This run uses the ASAP7 PDK with modified .lib files. The gates' delay, capacitance and power values were changed, so the results differ from those of the original ASAP7. The other PDK files (.lef, .gds, wire RC) are unchanged.

===== src/rtl/stage_sequencer.sv =====
// stage_sequencer: sequences one instruction at a time through
// fetch -> decode -> exec -> [mem] -> write, with a per-stage done timeout.
// Latency: 2 cycles per stage when done follows enable by one cycle
// (10 cycles/instruction with mem, 8 without).
// Backpressure: each stage holds until its done strobe. A stage that gets
// no done within TIMEOUT_CYCLES cycles traps to ERROR, which only rst clears.
// Ports:
//   clk, rst              clock, synchronous active-high reset
//   run                   level request to keep executing instructions
//   halt_req              one-cycle pulse: stop after the current instruction retires
//   *_done                stage completion strobes
//   mem_skip              exec-stage flag: instruction has no memory access
//   *_enable              one-cycle start pulse in the first cycle of each stage
//   stage                 IDLE=0 FETCH=1 DECODE=2 EXEC=3 MEM=4 WRITE=5 ERROR=7
//   busy, error           activity / terminal error status
//   err_stage             stage code that timed out
//   retired               completed-instruction count (wraps)
module stage_sequencer #(
  parameter int unsigned TIMEOUT_CYCLES = 1024,  // legal range 2..65535
  parameter int unsigned CNT_W          = 32
) (
  input  logic             clk,
  input  logic             rst,
  input  logic             run,
  input  logic             halt_req,
  input  logic             fetch_done,
  input  logic             decode_done,
  input  logic             exec_done,
  input  logic             mem_done,
  input  logic             write_done,
  input  logic             mem_skip,
  output logic             fetch_enable,
  output logic             decode_enable,
  output logic             exec_enable,
  output logic             mem_enable,
  output logic             write_enable,
  output logic [2:0]       stage,
  output logic             busy,
  output logic             error,
  output logic [2:0]       err_stage,
  output logic [CNT_W-1:0] retired
);

  typedef enum logic [2:0] {
    S_IDLE   = 3'd0,
    S_FETCH  = 3'd1,
    S_DECODE = 3'd2,
    S_EXEC   = 3'd3,
    S_MEM    = 3'd4,
    S_WRITE  = 3'd5,
    S_ERROR  = 3'd7
  } state_t;

  // 16 bits covers the largest legal TIMEOUT_CYCLES.
  localparam logic [15:0] WAIT_LAST = 16'(TIMEOUT_CYCLES - 1);

  state_t           state_q;
  state_t           state_d;
  logic [15:0]      wait_q;
  logic             halt_q;
  logic [4:0]       en_q;      // [0]=fetch .. [4]=write, high in first cycle of state
  logic [4:0]       en_d;
  logic [2:0]       err_q;
  logic [CNT_W-1:0] ret_q;
  logic             stage_done;
  logic             done_hit;
  logic             timeout;
  logic             entering;

  // ---------------------------------------------------------------- state register
  always_ff @(posedge clk) begin
    if (rst) begin
      state_q <= S_IDLE;
    end else begin
      state_q <= state_d;
    end
  end

  // ---------------------------------------------------------------- next state
  always_comb begin
    stage_done = 1'b0;
    state_d    = state_q;
    case (state_q)
      S_FETCH:  stage_done = fetch_done;
      S_DECODE: stage_done = decode_done;
      S_EXEC:   stage_done = exec_done;
      S_MEM:    stage_done = mem_done;
      S_WRITE:  stage_done = write_done;
      default:  stage_done = 1'b0;
    endcase
    // A done seen in the enable cycle cannot be a response to this enable.
    done_hit = stage_done && !(|en_q);
    timeout  = (wait_q == WAIT_LAST);

    // Done is tested before timeout so a done in the last allowed cycle wins.
    case (state_q)
      S_IDLE:   if (run) state_d = S_FETCH;
      S_FETCH:  if (done_hit) state_d = S_DECODE;
                else if (timeout) state_d = S_ERROR;
      S_DECODE: if (done_hit) state_d = S_EXEC;
                else if (timeout) state_d = S_ERROR;
      S_EXEC:   if (done_hit) state_d = mem_skip ? S_WRITE : S_MEM;
                else if (timeout) state_d = S_ERROR;
      S_MEM:    if (done_hit) state_d = S_WRITE;
                else if (timeout) state_d = S_ERROR;
      S_WRITE:  if (done_hit) state_d = (halt_q || halt_req || !run) ? S_IDLE : S_FETCH;
                else if (timeout) state_d = S_ERROR;
      S_ERROR:  state_d = S_ERROR;
      default:  state_d = S_IDLE;
    endcase

    // Every legal transition changes state, so a change marks a state entry.
    entering = (state_d != state_q);
    en_d[0]  = entering && (state_d == S_FETCH);
    en_d[1]  = entering && (state_d == S_DECODE);
    en_d[2]  = entering && (state_d == S_EXEC);
    en_d[3]  = entering && (state_d == S_MEM);
    en_d[4]  = entering && (state_d == S_WRITE);
  end

  // ---------------------------------------------------------------- datapath registers
  always_ff @(posedge clk) begin
    if (rst) begin
      wait_q <= '0;
      halt_q <= 1'b0;
      en_q   <= '0;
      err_q  <= '0;
      ret_q  <= '0;
    end else begin
      en_q <= en_d;

      if (entering) begin
        wait_q <= '0;
      end else if (state_q inside {S_FETCH, S_DECODE, S_EXEC, S_MEM, S_WRITE}) begin
        wait_q <= wait_q + 16'd1;
      end

      if (state_d == S_IDLE) begin
        halt_q <= 1'b0;
      end else if (state_q != S_IDLE && halt_req) begin
        halt_q <= 1'b1;
      end

      if (state_q != S_ERROR && state_d == S_ERROR) begin
        err_q <= state_q;
      end

      if (state_q == S_WRITE && done_hit) begin
        ret_q <= ret_q + 1'b1;
      end
    end
  end

  // ---------------------------------------------------------------- outputs
  always_comb begin
    fetch_enable  = en_q[0];
    decode_enable = en_q[1];
    exec_enable   = en_q[2];
    mem_enable    = en_q[3];
    write_enable  = en_q[4];
    stage         = state_q;
    busy          = state_q inside {S_FETCH, S_DECODE, S_EXEC, S_MEM, S_WRITE};
    error         = (state_q == S_ERROR);
    err_stage     = err_q;
    retired       = ret_q;
  end

endmodule

===== config.mk =====
export PLATFORM = asap7
export DESIGN_NAME = stage_sequencer
export DESIGN_NICKNAME = d
export VERILOG_FILES = /design/src/rtl/stage_sequencer.sv
export SDC_FILE = /design/constraint.sdc
export NUM_CORES = 1
export LEC_CHECK = 0
export BUFFER_PORTS_ARGS = -buffer_cell BUFx2_ASAP7_75t_R
export CAP_MARGIN = 20
export CORE_ASPECT_RATIO = 1.2
export CORE_MARGIN = 1.2
export CORE_UTILIZATION = 35
export CORNER = TC
export DETAILED_ROUTE_END_ITERATION = 10
export SYNTH_ARGS = -nofsm -noshare
export SYNTH_HDL_FRONTEND = slang
export SYNTH_SLANG_ARGS = --single-unit
export TC_NLDM_LIB_FILES = /design/modified/asap7sc7p5t_AO_RVT_TT_nldm_211120.lib /design/modified/asap7sc7p5t_INVBUF_RVT_TT_nldm_220122.lib /design/modified/asap7sc7p5t_OA_RVT_TT_nldm_211120.lib /design/modified/asap7sc7p5t_SIMPLE_RVT_TT_nldm_211120.lib /design/modified/asap7sc7p5t_SEQ_RVT_TT_nldm_220123.lib

===== constraint.sdc =====
# times in ps, capacitances in fF
create_clock -name clk -period 240 [get_ports clk]
set_input_delay 24 -clock clk [delete_from_list [all_inputs] [get_ports clk]]
set_output_delay 24 -clock clk [all_outputs]
set_load 0.5 [all_outputs]

===== asap7_excerpts/config.mk =====
# From asap7/config.mk (excerpt)
# A value set with ?= is a default, which the design's own settings replace.
export DONT_USE_CELLS          = *x1p*_ASAP7* *xp*_ASAP7*
export DONT_USE_CELLS          += SDF* ICG*
export IO_PLACER_H             ?= M4
export IO_PLACER_V             ?= M5
export PLACE_DENSITY ?= 0.60
export MIN_ROUTING_LAYER       ?= M2
export MIN_CLK_ROUTING_LAYER   ?= M4
export MAX_ROUTING_LAYER       ?= M7

===== asap7_excerpts/tech.lef =====
# From asap7/lef/asap7_tech_1x_201209.lef (excerpt)
LAYER M1
  TYPE ROUTING ;
  DIRECTION VERTICAL ;
  PITCH 0.036 ;
  WIDTH 0.018 ;
END M1
LAYER M2
  TYPE ROUTING ;
  DIRECTION HORIZONTAL ;
  WIDTH 0.018 ;
  PITCH 0.045 0.036 ;
END M2
LAYER M3
  TYPE ROUTING ;
  DIRECTION VERTICAL ;
  PITCH 0.036 ;
  WIDTH 0.018 ;
END M3
LAYER M4
  TYPE ROUTING ;
  DIRECTION HORIZONTAL ;
  PITCH 0.048 ;
  WIDTH 0.024 ;
END M4
LAYER M5
  TYPE ROUTING ;
  DIRECTION VERTICAL ;
  PITCH 0.048 ;
  WIDTH 0.024 ;
END M5
LAYER M6
  TYPE ROUTING ;
  DIRECTION HORIZONTAL ;
  PITCH 0.064 ;
  WIDTH 0.032 ;
END M6
LAYER M7
  TYPE ROUTING ;
  DIRECTION VERTICAL ;
  PITCH 0.064 ;
  WIDTH 0.032 ;
  TYPE ROUTING ;
  DIRECTION VERTICAL ;
END M7
# From asap7/lef/asap7sc7p5t_28_R_1x_220121a.lef (excerpt)
SITE asap7sc7p5t
  CLASS CORE ;
  SIZE 0.054 BY 0.270 ;
END asap7sc7p5t

===== asap7_excerpts/setRC.tcl =====
# From asap7/setRC.tcl (excerpt)
# Resistance in kohm and capacitance in fF, per um of wire. Final timing uses extracted values instead.
set_layer_rc -layer M2 -resistance 4.62311E-02 -capacitance 1.84542E-01
set_layer_rc -layer M3 -resistance 3.63251E-02 -capacitance 1.53955E-01
set_layer_rc -layer M4 -resistance 2.03083E-02 -capacitance 1.89434E-01
set_layer_rc -layer M5 -resistance 1.93005E-02 -capacitance 1.71593E-01
set_layer_rc -layer M6 -resistance 1.18619E-02 -capacitance 1.76146E-01
set_layer_rc -layer M7 -resistance 1.25311E-02 -capacitance 1.47030E-01
set_wire_rc -signal -resistance 3.23151E-02 -capacitance 1.73323E-01
set_wire_rc -clock -resistance 5.13971E-02 -capacitance 1.44549E-01

===== asap7_excerpts/modified/cells.lib =====
/* Modified .lib (not the original ASAP7 values) */
/* Excerpt of the modified library that the flow read. Cells: for some kinds of gate, the type with
   the most instances after synthesis of run 1. Some cells of the worst setup path after synthesis
   of run 1 are included. Some of that path's arcs have their delay table, with only the index
   points near the path's slews and loads. Of an arc's conditions, only those that set its delay on
   the path are kept. Further tables are examples, with their first few index points only. All files
   have the units and conditions of the first. Everything else is left out. */
/* /design/modified/asap7sc7p5t_AO_RVT_TT_nldm_211120.lib (modified) */
library (asap7sc7p5t_AO_RVT_TT_nldm_211120) {
  delay_model : table_lookup;
  capacitive_load_unit (1,ff);
  leakage_power_unit : "1pW";
  time_unit : "1ps";
  voltage_unit : "1V";
  input_threshold_pct_fall : 50;
  input_threshold_pct_rise : 50;
  nom_voltage : 0.7;
  output_threshold_pct_fall : 50;
  output_threshold_pct_rise : 50;
  slew_lower_threshold_pct_fall : 10;
  slew_lower_threshold_pct_rise : 10;
  slew_upper_threshold_pct_fall : 90;
  slew_upper_threshold_pct_rise : 90;
  lu_table_template (delay_template_7x7_x1) {
    variable_1 : input_net_transition;
    variable_2 : total_output_net_capacitance;
  }
  cell (AO21x1_ASAP7_75t_R) {
    area : 0.08748;
    leakage_power () {
      value : 219.613;
    }
    pin (Y) {
      direction : output;
      function : "(A1 * A2) + (B)";
    }
    pin (A1) {
      direction : input;
      capacitance : 0.472621;
      rise_capacitance : 0.472621;
      fall_capacitance : 0.465357;
    }
    pin (A2) {
      direction : input;
      capacitance : 0.484517;
      rise_capacitance : 0.484517;
      fall_capacitance : 0.484168;
    }
    pin (B) {
      direction : input;
      capacitance : 0.485126;
      rise_capacitance : 0.479833;
      fall_capacitance : 0.485126;
    }
  }
  cell (AO221x1_ASAP7_75t_R) {
    area : 0.1458;
    pin (Y) {
      direction : output;
      function : "(A1 * A2) + (B1 * B2) + (C)";
      timing () {
        related_pin : "A1";
        timing_sense : positive_unate;
        timing_type : combinational;
        when : "(A2 * B1 * !B2 * !C)";
        cell_fall (delay_template_7x7_x1) {
          index_1 ("5, 10");
          index_2 ("0.72, 1.44");
          values ( \
            "22.7563, 25.5731", \
            "23.7059, 26.5269" \
          );
        }
      }
    }
    pin (A1) {
      direction : input;
      capacitance : 0.401123;
      rise_capacitance : 0.395183;
      fall_capacitance : 0.401123;
    }
    pin (A2) {
      direction : input;
      capacitance : 0.371965;
      rise_capacitance : 0.370083;
      fall_capacitance : 0.371965;
    }
    pin (B1) {
      direction : input;
      capacitance : 0.440161;
      rise_capacitance : 0.439998;
      fall_capacitance : 0.440161;
    }
    pin (B2) {
      direction : input;
      capacitance : 0.412211;
      rise_capacitance : 0.412211;
      fall_capacitance : 0.407494;
    }
    pin (C) {
      direction : input;
      capacitance : 0.409409;
      rise_capacitance : 0.403964;
      fall_capacitance : 0.409409;
    }
  }
}
/* /design/modified/asap7sc7p5t_INVBUF_RVT_TT_nldm_220122.lib (modified) */
library (asap7sc7p5t_INVBUF_RVT_TT_nldm_211120) {
  lu_table_template (delay_template_7x7_x1) {
    variable_1 : input_net_transition;
    variable_2 : total_output_net_capacitance;
  }
  cell (BUFx12f_ASAP7_75t_R) {
    area : 0.26244;
    pin (Y) {
      direction : output;
      function : "A";
      timing () {
        related_pin : "A";
        timing_sense : positive_unate;
        timing_type : combinational;
        cell_fall (delay_template_7x7_x1) {
          index_1 ("10, 20, 40");
          index_2 ("11.52, 23.04");
          values ( \
            "13.932, 16.6228", \
            "16.3069, 18.979", \
            "20.4169, 23.1629" \
          );
        }
      }
    }
    pin (A) {
      direction : input;
      capacitance : 2.24916;
      rise_capacitance : 2.24916;
      fall_capacitance : 2.24775;
    }
  }
  cell (BUFx2_ASAP7_75t_R) {
    area : 0.0729;
    leakage_power () {
      value : 118.691;
    }
    pin (Y) {
      direction : output;
      function : "A";
    }
    pin (A) {
      direction : input;
      capacitance : 0.512908;
      rise_capacitance : 0.512908;
      fall_capacitance : 0.512861;
    }
  }
  cell (INVx1_ASAP7_75t_R) {
    area : 0.04374;
    leakage_power () {
      value : 90.5511;
    }
    pin (Y) {
      direction : output;
      function : "!A";
      timing () {
        related_pin : "A";
        timing_sense : negative_unate;
        timing_type : combinational;
        cell_rise (delay_template_7x7_x1) {
          index_1 ("5, 10, 20");
          index_2 ("0.72, 1.44");
          values ( \
            "3.72986, 5.31428", \
            "4.69765, 6.27259", \
            "6.26033, 8.24504" \
          );
        }
      }
    }
    pin (A) {
      direction : input;
      capacitance : 0.477345;
      rise_capacitance : 0.477345;
      fall_capacitance : 0.477128;
    }
  }
}
/* /design/modified/asap7sc7p5t_OA_RVT_TT_nldm_211120.lib (modified) */
library (asap7sc7p5t_OA_RVT_TT_nldm_211120) {
  lu_table_template (delay_template_7x7_x1) {
    variable_1 : input_net_transition;
    variable_2 : total_output_net_capacitance;
  }
  cell (OA21x2_ASAP7_75t_R) {
    area : 0.10206;
    leakage_power () {
      value : 206.274;
    }
    pin (Y) {
      direction : output;
      function : "(A1 * B) + (A2 * B)";
      timing () {
        related_pin : "A1";
        timing_sense : positive_unate;
        timing_type : combinational;
        cell_fall (delay_template_7x7_x1) {
          index_1 ("5, 10, 20");
          index_2 ("1.44, 2.88, 5.76, 11.52");
          values ( \
            "17.6557, 20.2357, 24.4803, 31.9145", \
            "18.5864, 21.1593, 25.4102, 32.8635", \
            "20.4539, 23.0237, 27.2772, 34.7338" \
          );
        }
      }
    }
    pin (A1) {
      direction : input;
      capacitance : 0.554684;
      rise_capacitance : 0.547145;
      fall_capacitance : 0.554684;
    }
    pin (A2) {
      direction : input;
      capacitance : 0.584891;
      rise_capacitance : 0.583924;
      fall_capacitance : 0.584891;
    }
    pin (B) {
      direction : input;
      capacitance : 0.572654;
      rise_capacitance : 0.572654;
      fall_capacitance : 0.565111;
    }
  }
}
/* /design/modified/asap7sc7p5t_SIMPLE_RVT_TT_nldm_211120.lib (modified) */
library (asap7sc7p5t_SIMPLE_RVT_TT_nldm_211120) {
  lu_table_template (delay_template_7x7_x1) {
    variable_1 : input_net_transition;
    variable_2 : total_output_net_capacitance;
  }
  power_lut_template (power_template_7x7_x1) {
    variable_1 : input_transition_time;
    variable_2 : total_output_net_capacitance;
  }
  cell (AND2x2_ASAP7_75t_R) {
    area : 0.08748;
    leakage_power () {
      value : 149.786;
    }
    pin (Y) {
      direction : output;
      function : "(A * B)";
      internal_power () {
        related_pin : "B";
        rise_power (power_template_7x7_x1) {
          index_1 ("5, 10, 20");
          index_2 ("1.44, 2.88, 5.76");
          values ( \
            "0.159338, 0.166552, 0.173938", \
            "0.156261, 0.163395, 0.170951", \
            "0.150717, 0.154857, 0.161447" \
          );
        }
      }
    }
    pin (A) {
      direction : input;
      capacitance : 0.425327;
      rise_capacitance : 0.425327;
      fall_capacitance : 0.413691;
    }
    pin (B) {
      direction : input;
      capacitance : 0.463163;
      rise_capacitance : 0.462902;
      fall_capacitance : 0.463163;
    }
  }
  cell (AND5x1_ASAP7_75t_R) {
    area : 0.11664;
    pin (Y) {
      direction : output;
      function : "(A * B * C * D * E)";
      timing () {
        related_pin : "E";
        timing_sense : positive_unate;
        timing_type : combinational;
        cell_fall (delay_template_7x7_x1) {
          index_1 ("5, 10, 20");
          index_2 ("5.76, 11.52, 23.04");
          values ( \
            "20.6111, 30.4414, 49.9397", \
            "21.5133, 31.3525, 50.8411", \
            "23.4643, 33.3042, 52.7956" \
          );
        }
      }
    }
    pin (A) {
      direction : input;
      capacitance : 0.4536;
      rise_capacitance : 0.451918;
      fall_capacitance : 0.4536;
    }
    pin (B) {
      direction : input;
      capacitance : 0.411543;
      rise_capacitance : 0.411543;
      fall_capacitance : 0.402142;
    }
    pin (C) {
      direction : input;
      capacitance : 0.410726;
      rise_capacitance : 0.410726;
      fall_capacitance : 0.4003;
    }
    pin (D) {
      direction : input;
      capacitance : 0.411992;
      rise_capacitance : 0.411992;
      fall_capacitance : 0.400635;
    }
    pin (E) {
      direction : input;
      capacitance : 0.444421;
      rise_capacitance : 0.444421;
      fall_capacitance : 0.432181;
    }
  }
  cell (NAND2x1_ASAP7_75t_R) {
    area : 0.08748;
    leakage_power () {
      value : 103.096;
    }
    pin (Y) {
      direction : output;
      function : "(!A) + (!B)";
      timing () {
        related_pin : "A";
        timing_sense : negative_unate;
        timing_type : combinational;
        cell_rise (delay_template_7x7_x1) {
          index_1 ("5, 10");
          index_2 ("0.72, 1.44, 2.88");
          values ( \
            "8.40545, 10.8065, 15.4895", \
            "9.79493, 12.2747, 16.9421" \
          );
        }
      }
    }
    pin (A) {
      direction : input;
      capacitance : 0.732735;
      rise_capacitance : 0.732735;
      fall_capacitance : 0.705939;
    }
    pin (B) {
      direction : input;
      capacitance : 0.732845;
      rise_capacitance : 0.731744;
      fall_capacitance : 0.732845;
    }
  }
  cell (NOR2x1_ASAP7_75t_R) {
    area : 0.08748;
    leakage_power () {
      value : 128.018;
    }
    pin (Y) {
      direction : output;
      function : "(!A * !B)";
    }
    pin (A) {
      direction : input;
      capacitance : 0.991346;
      rise_capacitance : 0.954106;
      fall_capacitance : 0.991346;
    }
    pin (B) {
      direction : input;
      capacitance : 1.00701;
      rise_capacitance : 1.00701;
      fall_capacitance : 1.00456;
    }
  }
  cell (NOR2x2_ASAP7_75t_R) {
    area : 0.1458;
    pin (Y) {
      direction : output;
      function : "(!A * !B)";
      timing () {
        related_pin : "A";
        timing_sense : negative_unate;
        timing_type : combinational;
        cell_rise (delay_template_7x7_x1) {
          index_1 ("10, 20");
          index_2 ("1.44, 2.88");
          values ( \
            "9.07348, 11.4882", \
            "11.0467, 13.7438" \
          );
        }
      }
    }
    pin (A) {
      direction : input;
      capacitance : 1.91148;
      rise_capacitance : 1.84401;
      fall_capacitance : 1.91148;
    }
    pin (B) {
      direction : input;
      capacitance : 2.03032;
      rise_capacitance : 2.03032;
      fall_capacitance : 2.02308;
    }
  }
  cell (OR3x1_ASAP7_75t_R) {
    area : 0.08748;
    leakage_power () {
      value : 171.889;
    }
    pin (Y) {
      direction : output;
      function : "(A) + (B) + (C)";
    }
    pin (A) {
      direction : input;
      capacitance : 0.485037;
      rise_capacitance : 0.485037;
      fall_capacitance : 0.483318;
    }
    pin (B) {
      direction : input;
      capacitance : 0.453511;
      rise_capacitance : 0.444229;
      fall_capacitance : 0.453511;
    }
    pin (C) {
      direction : input;
      capacitance : 0.453745;
      rise_capacitance : 0.443598;
      fall_capacitance : 0.453745;
    }
  }
  cell (OR4x1_ASAP7_75t_R) {
    area : 0.10206;
    pin (Y) {
      direction : output;
      function : "(A) + (B) + (C) + (D)";
      timing () {
        related_pin : "D";
        timing_sense : positive_unate;
        timing_type : combinational;
        cell_fall (delay_template_7x7_x1) {
          index_1 ("5, 10, 20");
          index_2 ("2.88, 5.76");
          values ( \
            "27.4593, 33.8675", \
            "28.0376, 34.4479", \
            "29.1307, 35.5369" \
          );
        }
      }
    }
    pin (A) {
      direction : input;
      capacitance : 0.488864;
      rise_capacitance : 0.488864;
      fall_capacitance : 0.485848;
    }
    pin (B) {
      direction : input;
      capacitance : 0.452521;
      rise_capacitance : 0.443681;
      fall_capacitance : 0.452521;
    }
    pin (C) {
      direction : input;
      capacitance : 0.449177;
      rise_capacitance : 0.440364;
      fall_capacitance : 0.449177;
    }
    pin (D) {
      direction : input;
      capacitance : 0.46513;
      rise_capacitance : 0.454929;
      fall_capacitance : 0.46513;
    }
  }
  cell (XNOR2x2_ASAP7_75t_R) {
    area : 0.16038;
    leakage_power () {
      value : 264.921;
    }
    pin (Y) {
      direction : output;
      function : "(A * B) + (!A * !B)";
      timing () {
        related_pin : "A";
        timing_sense : positive_unate;
        timing_type : combinational;
        when : "B";
        cell_rise (delay_template_7x7_x1) {
          index_1 ("5, 10, 20");
          index_2 ("1.44, 2.88, 5.76");
          values ( \
            "14.7471, 17.2359, 21.5099", \
            "15.5247, 18.0131, 22.288", \
            "17.0386, 19.5188, 23.7778" \
          );
        }
      }
      internal_power () {
        related_pin : "B";
        when : "!A";
        rise_power (power_template_7x7_x1) {
          index_1 ("5, 10");
          index_2 ("1.44, 2.88, 5.76");
          values ( \
            "0.479897, 0.487578, 0.495126", \
            "0.476017, 0.48338, 0.490652" \
          );
        }
      }
    }
    pin (A) {
      direction : input;
      capacitance : 0.943475;
      rise_capacitance : 0.939341;
      fall_capacitance : 0.943475;
    }
    pin (B) {
      direction : input;
      capacitance : 0.912138;
      rise_capacitance : 0.912138;
      fall_capacitance : 0.810697;
    }
  }
}
/* /design/modified/asap7sc7p5t_SEQ_RVT_TT_nldm_220123.lib (modified) */
library (asap7sc7p5t_SEQ_RVT_TT_nldm_220123) {
  lu_table_template (delay_template_7x7) {
    variable_1 : input_net_transition;
    variable_2 : total_output_net_capacitance;
  }
  power_lut_template (passive_power_template_7x1) {
    variable_1 : input_transition_time;
  }
  cell (DFFHQNx1_ASAP7_75t_R) {
    area : 0.2916;
    leakage_power () {
      value : 390.553;
    }
    pin (QN) {
      direction : output;
      function : "IQN";
      timing () {
        related_pin : "CLK";
        timing_sense : non_unate;
        timing_type : rising_edge;
        cell_fall (delay_template_7x7) {
          index_1 ("5, 10");
          index_2 ("0.72, 1.44");
          values ( \
            "26.7839, 29.8712", \
            "27.8098, 30.8962" \
          );
        }
      }
    }
    pin (CLK) {
      direction : input;
      capacitance : 0.365547;
      rise_capacitance : 0.36534;
      fall_capacitance : 0.365547;
      internal_power () {
        when : "(!D * !QN)";
        fall_power (passive_power_template_7x1) {
          index_1 ("5, 10, 20");
          values ( \
            "0.327087, 0.325131, 0.321768" \
          );
        }
      }
    }
    pin (D) {
      direction : input;
      capacitance : 0.430293;
      rise_capacitance : 0.430293;
      fall_capacitance : 0.427894;
    }
    ff (IQN,IQNN) {
      clocked_on : "CLK";
      next_state : "!D";
    }
  }
}

(results with the modified .lib)
## Use of the excerpt's cells after synthesis of run 1

Instances and area:

| cell | number | total area (um^2) |
|---|---|---|
| DFFHQNx1 | 60 | 17.496 |
| INVx1 | 51 | 2.231 |
| XNOR2x2 | 28 | 4.491 |
| AND2x2 | 28 | 2.449 |
| OR3x1 | 28 | 2.449 |
| NOR2x1 | 21 | 1.837 |
| NAND2x1 | 16 | 1.400 |
| OR4x1 | 12 | 1.225 |
| NOR2x2 | 10 | 1.458 |
| OA21x2 | 10 | 1.021 |
| BUFx2 | 9 | 0.656 |
| AO21x1 | 6 | 0.525 |
| AO221x1 | 4 | 0.583 |
| AND5x1 | 2 | 0.233 |
| BUFx12f | 1 | 0.262 |
| types not in the excerpt (14) | 81 | 8.806 |
| total | 367 | 47.123 |

## Worst setup path after synthesis of run 1, arc by arc

OpenSTA, ideal clock, no wires.

- Path kind: reg2reg
- Launch clock arrival: 0.0 ps

Arc by arc:

| cell | arc | edges | input transition (ps) | load capacitance (fF) | arc delay (ps) | arrival at the output (ps) |
|---|---|---|---|---|---|---|
| DFFHQNx1 | CLK to QN | rise to fall | 0.0 | 1.15 | 27.6 | 27.6 |
| BUFx6f | A to Y | fall to fall | 13.3 | 4.72 | 13.8 | 41.4 |
| AND2x2 | A to Y | fall to fall | 6.9 | 0.49 | 9.6 | 51.1 |
| AO21x1 | B to Y | fall to fall | 3.6 | 0.40 | 15.1 | 66.2 |
| AO221x1 | A1 to Y | fall to fall | 6.2 | 0.60 | 22.5 | 88.7 |
| BUFx3 | A to Y | fall to fall | 9.0 | 3.66 | 14.5 | 103.1 |
| OA21x2 | A1 to Y | fall to fall | 8.8 | 3.01 | 21.1 | 124.3 |
| AND5x1 | E to Y | fall to fall | 12.3 | 0.47 | 12.9 | 137.2 |
| OR4x1 | D to Y | fall to fall | 4.0 | 3.74 | 29.3 | 166.4 |
| OA31x2 | A1 to Y | fall to fall | 19.9 | 8.20 | 30.5 | 196.9 |
| BUFx12f | A to Y | fall to fall | 26.0 | 19.23 | 19.3 | 216.3 |
| NOR2x2 | A to Y | fall to rise | 11.8 | 0.43 | 7.7 | 224.0 |

- Arrival time: 224.0 ps
- Required time: 231.0 ps
- Slack: 7.0 ps

(results with the modified .lib)
==> results of run 1 <==
==> final timing paths <==
| kind | start | to | slack (ps) | cells after the start |
|---|---|---|---|---|
| min | rst | retired[26] | 7 | 2 |
| max reg2reg | stage[1] | wait_q[15] | 10 | 9 |
| max | stage[1] | wait_q[15] | 10 | 9 |
| min reg2reg | err_stage[2] | err_stage[2] | 34 | 1 |
==> flip-flops by register name (all words and copies together), names as in the netlist <==
register   flops
halt_q         1
wait_q        16
retired       32
stage          3
err_stage      3
en_q           5
==> area by class of cell <==
cell class	instances	area [um2]
Fill cell	681	75.9
Tap cell	92	2.68
Clock buffer	12	1.39
Inverter	53	2.35
Clock inverter	4	0.350
Multi-Input combinational cell	241	26.0
Timing Repair Buffer	61	4.61
Sequential cell	60	17.5
==> power by group through the flow <==
stage               Clock [mW]  Combinational (mW)  Sequential [mW]
floorplan                    0              0.0401            0.178
global placement             0              0.0486            0.178
detailed placement           0              0.0486            0.178
CTS                      0.220              0.0487            0.173
global route             0.230              0.0511            0.173
finish                   0.216              0.0483            0.173
==> stage by stage <==
| stage | setup WS [ps] | util | cells |
|---|---|---|---|
| after floorplan | 7.05 | - | 367 |
| after global placement | 13.6 | 0.407 | 507 |
| after detailed placement | 11.8 | 0.407 | 507 |
| after CTS | 12.0 | 0.420 | 523 |
| after global routing | 3.72 | 0.420 | 523 |
| final | 9.55 | 0.420 | 523 |
==> layer usage <==
layer	up-vias	part of all wire	global-route usage	wire, um
M1	1340	-	-	-
M3	120	0.50	0.115	440
M5	0	0.045	0.0235	40
M2	1702	0.38	0.118	340
M7	-	0	0	0
M4	46	0.071	0.0240	63
M6	0	0	0	0
==> kinds of logic after synthesis <==
family	after synthesis	share of synthesized area
flops	60	0.371
xor+xnor	28	0.0953
simple gates	170	0.339
buf+inv	66	0.0761
compound gates	43	0.118
==> worst max-delay path, delay by kind of cell, from the launching register on <==
family | cells | cell delay (ps)
DFF | 1 | 38
AOI/OAI and AO/OA | 4 | 95
and+or+nand+nor | 4 | 63
buffers and inverters | 1 | 18
==> Yosys cell counts <==
| library cell | n |
|---|---|
| BUFx12f_ASAP7_75t_R | 1 |
| OAI21x1_ASAP7_75t_R | 8 |
| NOR2x2_ASAP7_75t_R | 10 |
| BUFx2_ASAP7_75t_R | 9 |
| BUFx3_ASAP7_75t_R | 2 |
| OA211x2_ASAP7_75t_R | 2 |
| OR4x1_ASAP7_75t_R | 12 |
| DFFHQNx1_ASAP7_75t_R | 60 |
| AOI221x1_ASAP7_75t_R | 5 |
| OA22x2_ASAP7_75t_R | 1 |
| OR5x1_ASAP7_75t_R | 5 |
| AO221x1_ASAP7_75t_R | 4 |
| OA21x2_ASAP7_75t_R | 10 |
| AND3x1_ASAP7_75t_R | 21 |
| OR3x1_ASAP7_75t_R | 28 |
| NOR2x1_ASAP7_75t_R | 21 |
| NAND2x1_ASAP7_75t_R | 16 |
| AOI211x1_ASAP7_75t_R | 3 |
| AND2x2_ASAP7_75t_R | 28 |
| OR2x2_ASAP7_75t_R | 16 |
| XNOR2x2_ASAP7_75t_R | 28 |
| OA31x2_ASAP7_75t_R | 1 |
| INVx2_ASAP7_75t_R | 2 |
| INVx1_ASAP7_75t_R | 51 |
| BUFx6f_ASAP7_75t_R | 1 |
| AND5x1_ASAP7_75t_R | 2 |
| AND4x1_ASAP7_75t_R | 11 |
| AO21x1_ASAP7_75t_R | 6 |
| AOI21x1_ASAP7_75t_R | 3 |
==> impl_results.rst, run 1 <==
.. list-table::
   :header-rows: 1

   * - Metric
     - Value
   * - First drt pass iteration count
     - 4
   * - Area of the die
     - 196 um2
   * - Count of warnings emitted by yosys
     - 1
   * - Total setup violations reported at the end of the flow
     - 0
   * - Period minus WS final
     - 230 ps
   * - Routability-driven placement congestion ratio
     - 0.569
   * - Min-delay worst type
     - in -> reg
   * - Endpoint type of the worst setup path
     - flop
   * - Count of distinct cell types in the synthesized netlist
     - 29
   * - Portion of the post-synthesis area used by sequential elements
     - 0.371
   * - Combined area of all synthesized cells
     - 47.1 um2
   * - Switching component of the power
     - 131 uW
   * - Placed instance area
     - 53.2 um2
   * - Count of final max-slew check failures
     - 0
   * - Flip-flop and latch count after synthesis
     - 60
   * - Core footprint
     - 131 um2
   * - Clock latency of the later-clocked register in the worst-skew pair
     - 40 ps
   * - Buffer depth of the longest clock path
     - 2
   * - Number of antenna diodes
     - 0
   * - Detailed-route wire length per cell
     - 1.69 um
   * - Final total negative setup slack
     - 0 ps
   * - Total number of nets in the final design
     - 436
   * - Final period utilization
     - 0.960
   * - Top-area cell type share of the netlist area
     - 0.371
   * - Sequential share of power
     - 0.396
   * - Worst path required time
     - 272 ps
   * - I/O pin count
     - 55
   * - Logic pwr share
     - 0.110
   * - Global-route usage over all layers
     - 0.0576
   * - Sw Share
     - 0.299
   * - Worst relative slew slack
     - 0.818
   * - Number of global-route vias before repair
     - 3163
   * - Leakage
     - 71.1 nW
   * - Clock tree from TritonCTS
     - done
   * - Delay of the slowest cell on the worst path
     - 38 ps
   * - Total Power Consumption
     - 438 uW
   * - Run status
     - complete, no violations
   * - Post-route cell area
     - 54.9 um2
   * - Fmax
     - 4340 MHz
   * - Chip Width
     - 13.0 um
   * - Layout cell share with drive strength beyond 1
     - 0.406
   * - Remaining design rule violation count
     - 0
   * - Cell-internal power
     - 307 uW
   * - Overall overflow remaining after global route
     - 0
   * - Quantity of gates resized following cts
     - 0
   * - Final Hold Slack
     - 7.09 ps
   * - Top library cells by usage in the layout, fill and taps aside
     - DFFHQNx1_ASAP7_75t_R, BUFx2_ASAP7_75t_R, INVx1_ASAP7_75t_R
   * - Power share of the clock group
     - 0.494
   * - Largest net degree at the start of global routing
     - 35
   * - Final hold viol count
     - 0
   * - Global-route wire length before repair
     - 1.46 mm
   * - Effective utilization at floorplan
     - 0.360
   * - Rows
     - 46
   * - CTS root buffer
     - BUFx4_ASAP7_75t_R
   * - Top cell type by total area after synthesis
     - DFFHQNx1_ASAP7_75t_R
   * - Worst path cell trace
     - AND2x2 -> AO21x1 -> AO221x1 -> OA21x2 -> AND5x1 -> OR4x1 -> OA31x2 -> BUFx6f -> NOR2x1
   * - Max H-tree Level
     - 3
   * - Post-route ant nets
     - 0
   * - Worst-Margin Slew
     - 58.3 ps
   * - TritonCTS Sinks
     - 60
   * - Overall via count from detail_route
     - 3208
   * - Mean instance size in the synthesized netlist
     - 0.128 um2
   * - Synth area leaders
     - DFFHQNx1_ASAP7_75t_R, XNOR2x2_ASAP7_75t_R, AND2x2_ASAP7_75t_R
   * - Initial detailed-routing violation count
     - 25
   * - Post-CTS Setup Inserts
     - 0
   * - Startpoint Class
     - flop
   * - Most common cell after layout, fill and taps aside
     - DFFHQNx1_ASAP7_75t_R
   * - Max FO, Critical Path
     - 16
   * - Placed wire-length estimate after detailed placement
     - 682 um
   * - Final wirelength
     - 884 um
   * - Pwr per Cell Area
     - 7970 nW/um2
   * - Cts-stage hold buffer count
     - 0
   * - Data arrival at the endpoint of the critical path
     - 263 ps
   * - Max IR drop VDD
     - 0.00279 V
   * - Cells after Synth
     - 367
   * - PortBufs
     - 54
   * - Inserted Clock Buffers
     - 9
   * - Clock-pin slew on the worst setup and hold paths
     - 14 ps
   * - Setup repair after global routing missed its margin
     - false
   * - Max-capacitance violation count
     - 0
   * - Slowest library cell on the worst path
     - DFFHQNx1_ASAP7_75t_R
   * - Ratio of routed vias to standard cells
     - 6.13
   * - Area grow syn2layout
     - 16.5%
   * - Setup clock skew after layout
     - 2.60 ps
   * - Post-Synthesis Net Count
     - 377
   * - Critical path start-end classification
     - reg -> reg
   * - Die Span Y
     - 15.1 um
(Power assumes the default switching activity.)
==> run 2: changes to the inputs <==
- PLACE_DENSITY: not set -> 0.66
(results with the modified .lib)
==> run 2 against run 1 <==
Clock skew shrank 0.31 ps. Largest cell class unchanged. Worst setup slack worse by 2.8 ps. Global-route usage is 0.31 points lower. Register-to-register slack got worse by 3 ps. Count of clock-buffer cells in the layout unchanged. Worst hold slack better by 4.2 ps. Critical path type unchanged. Routed wire length decreased by 4.1%. Sequential power barely moved. Largest power group unchanged.
==> impl_results.rst, run 2 (synthesis gave the netlist of run 1 again) <==
.. list-table::
   :header-rows: 1

   * - Metric
     - Value
   * - Worst relative slew slack
     - 0.828
   * - Rows
     - 46
   * - Max-capacitance violation count
     - 0
   * - Final wirelength
     - 848 um
   * - Number of antenna diodes
     - 0
   * - Layout cell share with drive strength beyond 1
     - 0.401
   * - Max IR drop VDD
     - 0.00337 V
   * - Top library cells by usage in the layout, fill and taps aside
     - DFFHQNx1_ASAP7_75t_R, BUFx2_ASAP7_75t_R, INVx1_ASAP7_75t_R
   * - Chip Width
     - 13.0 um
   * - Hold path cells
     - 2
   * - Fmax
     - 4290 MHz
   * - Most common cell after layout, fill and taps aside
     - DFFHQNx1_ASAP7_75t_R
   * - TritonCTS Sinks
     - 60
   * - Count of final max-slew check failures
     - 0
   * - Clock-pin slew on the worst setup and hold paths
     - 13 ps
   * - Sw Share
     - 0.277
   * - Worst reg2reg path depth
     - 9
   * - Slowest library cell on the worst path
     - DFFHQNx1_ASAP7_75t_R
   * - Remaining design rule violation count
     - 0
   * - Critical path start-end classification
     - reg -> reg
   * - First drt pass iteration count
     - 3
   * - Cell-internal power
     - 309 uW
   * - Period minus WS final
     - 233 ps
   * - Run status
     - complete, no violations
   * - Total setup violations reported at the end of the flow
     - 0
   * - Core footprint
     - 131 um2
   * - FF-to-FF Start
     - stage[1]
   * - CTS root buffer
     - BUFx4_ASAP7_75t_R
   * - Worst path cell trace
     - AND2x2 -> AO21x1 -> AO221x2 -> OA21x2 -> AND5x1 -> OR4x1 -> OA31x2 -> BUFx6f -> NOR2x1
   * - Final hold viol count
     - 0
   * - Max FO, Critical Path
     - 16
   * - Data arrival at the endpoint of the critical path
     - 265 ps
   * - Global-route wire length before repair
     - 1.41 mm
   * - Final period utilization
     - 0.972
   * - Endpoint type of the worst setup path
     - flop
   * - Die Span Y
     - 15.1 um
   * - Inserted Clock Buffers
     - 9
   * - Max H-tree Level
     - 3
   * - Detailed-route wire length per cell
     - 1.63 um
   * - Overall overflow remaining after global route
     - 0
   * - Global-route usage over all layers
     - 0.0545
   * - Flip-flop count of the largest register, all copies and words added
     - 32
   * - Clock tree from TritonCTS
     - done
   * - Capture instance of the worst register-to-register path
     - wait_q[1]
   * - Worst hold endpoint
     - retired[26]
   * - Clock latency of the later-clocked register in the worst-skew pair
     - 39 ps
   * - Delay of the slowest cell on the worst path
     - 37 ps
   * - Switching component of the power
     - 118 uW
   * - Area of the die
     - 196 um2
   * - Effective utilization at floorplan
     - 0.360
   * - Final total negative setup slack
     - 0 ps
   * - Sequential share of power
     - 0.407
   * - Startpoint Class
     - flop
   * - Placed wire-length estimate after detailed placement
     - 650 um
   * - Area grow syn2layout
     - 16.1%
   * - Initial detailed-routing violation count
     - 47
   * - Count of fill cells added during filler insertion
     - 678
   * - Ratio of routed vias to standard cells
     - 6.13
   * - I/O pin count
     - 55
   * - Number of global-route vias before repair
     - 3131
   * - Buffer depth of the longest clock path
     - 2
   * - Cts-stage hold buffer count
     - 0
   * - Pre-CTS setup slack
     - 7.00 ps
   * - Min-delay worst type
     - in -> reg
   * - Routability-driven placement congestion ratio
     - 0.513
   * - Pwr per Cell Area
     - 7800 nW/um2
   * - Setup repair after global routing missed its margin
     - false
   * - Logic pwr share
     - 0.110
   * - Setup clock skew after layout
     - 2.29 ps
   * - Total number of nets in the final design
     - 435
   * - Overall via count from detail_route
     - 3192
   * - Power share of the clock group
     - 0.483
   * - Final worst setup slack
     - 6.73 ps
   * - Worst-Margin Slew
     - 55.0 ps
   * - Worst path required time
     - 271 ps
   * - PortBufs
     - 54
   * - Post-route ant nets
     - 0
   * - Largest net degree at the start of global routing
     - 35
   * - Leakage
     - 70.6 nW
   * - Worst Min Path Start
     - rst
   * - Flop2flop setup slack
     - 7 ps
run 2: changes by cell type in the layout (fill, tap and decap cells not counted), sizes merged:
cell  previous run  this run
BUF             73        72
INV             57        56
run 2: stage by stage:
stage	total power, mW	cells	utilization	instance area, um2	hold slack, ps
finish	0.427	521	0.418	54.7	11.3
CTS	0.430	521	0.418	54.7	9.92
detailed placement	0.225	506	0.406	53.1	33.7
global route	0.443	521	0.418	54.7	10.3
floorplan	0.218	367	-	47.1	32.1
global placement	0.225	506	0.406	53.1	34.2
run 2: worst max-delay path by stage:
stage	depth (start not counted)	slack [ps]	to	start
after CTS	9	7	wait_q[12]	stage[1]
after global placement	9	9	wait_q[13]	stage[1]
final	9	7	wait_q[1]	stage[1]
after detailed placement	9	7	wait_q[13]	stage[1]
after floorplan	11	7	wait_q[7]	stage[1]
after global routing	9	1	wait_q[1]	stage[1]
run 2: critical path, delay by kind of cell, from the launching register on:
family	cells	cell delay, ps
and+or+nand+nor	4	68
DFF	1	37
buffers and inverters	1	19
AOI/OAI and AO/OA	4	94
run 2: layout make-up:
type                    count  area, um2  area share
multi-input cells         241       26.1       0.476
flip-flops and latches     60       17.5       0.320
repair buffers             60       4.52      0.0826
well taps                  92       2.68      0.0490
inverters                  53       2.35      0.0429
clock buffers              12       1.44      0.0264
clock inverters             3      0.160     0.00293
run 2: metal layers:
layer	track usage	up-vias	routed length (um)	share of wire
M4	0.0213	33	60	0.071
M1	-	1337	-	-
M2	0.119	1715	341	0.40
M6	0	0	0	0
M3	0.107	107	418	0.49
M7	0	-	0	0
M5	0.0180	0	27	0.032
run 2: power by group through the flow:
stage | clock, mW | combinational (mW) | sequential [mW]
after floorplan | 0 | 0.0401 | 0.178
after global placement | 0 | 0.0469 | 0.178
after detailed placement | 0 | 0.0469 | 0.178
after CTS | 0.209 | 0.0471 | 0.174
after global routing | 0.219 | 0.0495 | 0.174
final | 0.206 | 0.0469 | 0.174
run 2: timing repair:
action | 4_1_cts | 5_1_grt
gates resized for setup | 0 | 1
endpoints found under the setup margin | 0 | 5
setup buffers | 0 | 0
==> run 3: changes to the inputs <==
- PLACE_DENSITY: 0.66 -> 0.64
- clock period: 240 -> 245 ps (I/O delays scaled with it)
(results with the modified .lib)
==> run 3 against run 2 <==
Global-route usage grew 0.23 points. Non-clock buffer count grew 4. Largest cell class unchanged. Clock power shrank 6%. Fmax shrank 1.4%. Clock skew grew 0.66 ps. Core utilization grew 0.32 points. Critical path depth is the same. Final cell count grew 0.96%. Count of clock-buffer cells in the layout shrank 2. Sequential share of layout area shrank 0.25 points.
==> impl_results.rst, run 3 (synthesis gave the netlist of run 1 again) <==
.. list-table::
   :header-rows: 1

   * - Metric
     - Value
   * - Routed wire length on M4
     - 67 um
   * - Largest net degree at the start of global routing
     - 35
   * - Period minus WS final
     - 237 ps
   * - Worst reg2reg path depth
     - 9
   * - Quantity of gates resized following cts
     - 0
   * - Worst path cell trace
     - AND2x2 -> AO21x1 -> AO221x1 -> OA21x2 -> AND5x1 -> OR4x1 -> OA31x2 -> BUFx6f -> NOR2x1
   * - Total setup violations reported at the end of the flow
     - 0
   * - I/O pin count
     - 55
   * - Worst path required time
     - 276 ps
   * - Flip-flop count of the largest register, all copies and words added
     - 32
   * - Number of antenna diodes
     - 0
   * - Post-Layout Cell Count
     - 526
   * - Inserted Clock Buffers
     - 9
   * - Logic pwr share
     - 0.114
   * - Core footprint
     - 131 um2
   * - Buffer depth of the longest clock path
     - 2
   * - Routed length on M2
     - 326 um
   * - Final worst setup slack
     - 8.48 ps
   * - Overall via count from detail_route
     - 3254
   * - Highest signal layer in the routed design
     - M5
   * - Bufs and invs on worst path
     - 1
   * - Final total negative setup slack
     - 0 ps
   * - Total Power Consumption
     - 409 uW
   * - Max H-tree Level
     - 3
   * - Placed wire-length estimate after detailed placement
     - 671 um
   * - Global-route wire length before repair
     - 1.45 mm
   * - PortBufs
     - 54
   * - Worst relative slew slack
     - 0.822
   * - Power share of the clock group
     - 0.470
   * - Final Hold Slack
     - 7.29 ps
   * - Min-delay worst type
     - in -> reg
   * - Delay of the slowest cell on the worst path
     - 36 ps
   * - Layout cell share with drive strength beyond 1
     - 0.410
   * - Initial detailed-routing violation count
     - 66
   * - M3 routed WL
     - 446 um
   * - Run status
     - complete, no violations
   * - Ratio of routed vias to standard cells
     - 6.19
   * - Final period utilization
     - 0.965
   * - Setup clock skew after layout
     - 2.95 ps
   * - Setup repair after global routing missed its margin
     - false
   * - Slowest library cell on the worst path
     - DFFHQNx1_ASAP7_75t_R
   * - Most common cell after layout, fill and taps aside
     - DFFHQNx1_ASAP7_75t_R
   * - Worst-Margin Slew
     - 56.8 ps
   * - Cell-internal power
     - 278 uW
   * - Final hold viol count
     - 0
   * - Final wirelength
     - 871 um
   * - Top library cells by usage in the layout, fill and taps aside
     - DFFHQNx1_ASAP7_75t_R, BUFx2_ASAP7_75t_R, INVx1_ASAP7_75t_R
   * - TritonCTS Sinks
     - 60
   * - Number of logic stages on the critical path including buffering
     - 9
   * - Global-route usage over all layers
     - 0.0568
   * - Leakage
     - 71.9 nW
   * - Hold path cells
     - 2
   * - Remaining design rule violation count
     - 0
   * - Overall overflow remaining after global route
     - 0
   * - Detailed-route wire length per cell
     - 1.66 um
   * - Max-capacitance violation count
     - 0
   * - Fmax
     - 4230 MHz
   * - Area grow syn2layout
     - 17.0%
   * - Max IR drop VDD
     - 0.00332 V
   * - Number of global-route vias before repair
     - 3168
   * - Area of the die
     - 196 um2
   * - Pre-CTS setup slack
     - 7.67 ps
   * - Final Core Density
     - 0.422
   * - Chip Width
     - 13.0 um
   * - Post-route cell area
     - 55.1 um2
   * - Endpoint type of the worst setup path
     - flop
   * - First drt pass iteration count
     - 6
   * - Routability-driven placement congestion ratio
     - 0.592
   * - Switching component of the power
     - 131 uW
   * - Effective utilization at floorplan
     - 0.360
   * - Sw Share
     - 0.320
   * - Die Span Y
     - 15.1 um
   * - CP delay by family, top
     - compound AO/OA/AOI/OAI gates
   * - Clock tree from TritonCTS
     - done
   * - Post-route ant nets
     - 0
   * - CTS root buffer
     - BUFx4_ASAP7_75t_R
   * - Data arrival at the endpoint of the critical path
     - 268 ps
   * - Count of final max-slew check failures
     - 0
   * - Total number of nets in the final design
     - 439
   * - Placed instance area
     - 53.4 um2
   * - Max FO, Critical Path
     - 16
   * - Clock latency of the later-clocked register in the worst-skew pair
     - 40 ps
   * - Sequential share of power
     - 0.416
   * - Pwr per Cell Area
     - 7430 nW/um2
   * - Startpoint Class
     - flop
   * - Post-Place Cells
     - 509
   * - Critical path start-end classification
     - reg -> reg
   * - Rows
     - 46
   * - Clock-pin slew on the worst setup and hold paths
     - 15 ps
[run 3: cell count changes in the layout (fill, tap and decap cells not counted)]
cell / delta
INVx5_ASAP7_75t_R: +4
BUFx3_ASAP7_75t_R: +3
BUFx8_ASAP7_75t_R: -3
BUFx6f_ASAP7_75t_R: +2
INVx1_ASAP7_75t_R: -2
AO221x1_ASAP7_75t_R: +1
AO221x2_ASAP7_75t_R: -1
INVx4_ASAP7_75t_R: +1
[run 3: cell type report]
type	instances	area, um2
clock buffer	10	1.06
clock inverter	6	0.569
fill	661	75.7
inverter	53	2.35
multi-input combinational	241	26.0
sequential	60	17.5
tap	92	2.68
timing repair buffer	64	4.93
[run 3: metal layers]
layer	GRT usage	vias up
M1	-	1346
M2	0.118	1710
M3	0.117	153
M4	0.0197	45
M5	0.0215	0
M6	0	0
M7	0	-
[run 3: path summary, 6_finish.rpt]
kind | to | startpoint | slack (ps)
setup / recovery | wait_q[0] | stage[1] | 8
setup reg to reg | wait_q[0] | stage[1] | 8
hold / removal | retired[26] | rst | 7
hold reg to reg | err_stage[2] | err_stage[2] | 34
[run 3: worst register-to-register path: stages (launching register included)]
cell and delay (ps):
DFFHQNx1_ASAP7_75t_R 36, AND2x2_ASAP7_75t_R 12, AO21x1_ASAP7_75t_R 15, AO221x1_ASAP7_75t_R 34
OA21x2_ASAP7_75t_R 26, AND5x1_ASAP7_75t_R 14, OR4x1_ASAP7_75t_R 30, OA31x2_ASAP7_75t_R 21
BUFx6f_ASAP7_75t_R 18, NOR2x1_ASAP7_75t_R 22
[run 3: timing repair]
action	in CTS	in global routing
hold buffers	0	0
setup buffers	0	1
endpoints found under the setup margin	0	7
[run 3: power groups by stage]
| stage | Sequential [mW] | Combinational, mW | Clock, mW |
|---|---|---|---|
| 6_report | 0.170 | 0.0467 | 0.193 |
| 4_1_cts | 0.170 | 0.0469 | 0.196 |
| 3_3_place_gp | 0.175 | 0.0469 | 0 |
| 3_5_place_dp | 0.175 | 0.0468 | 0 |
| 2_1_floorplan | 0.174 | 0.0393 | 0 |
| 5_1_grt | 0.170 | 0.0494 | 0.206 |
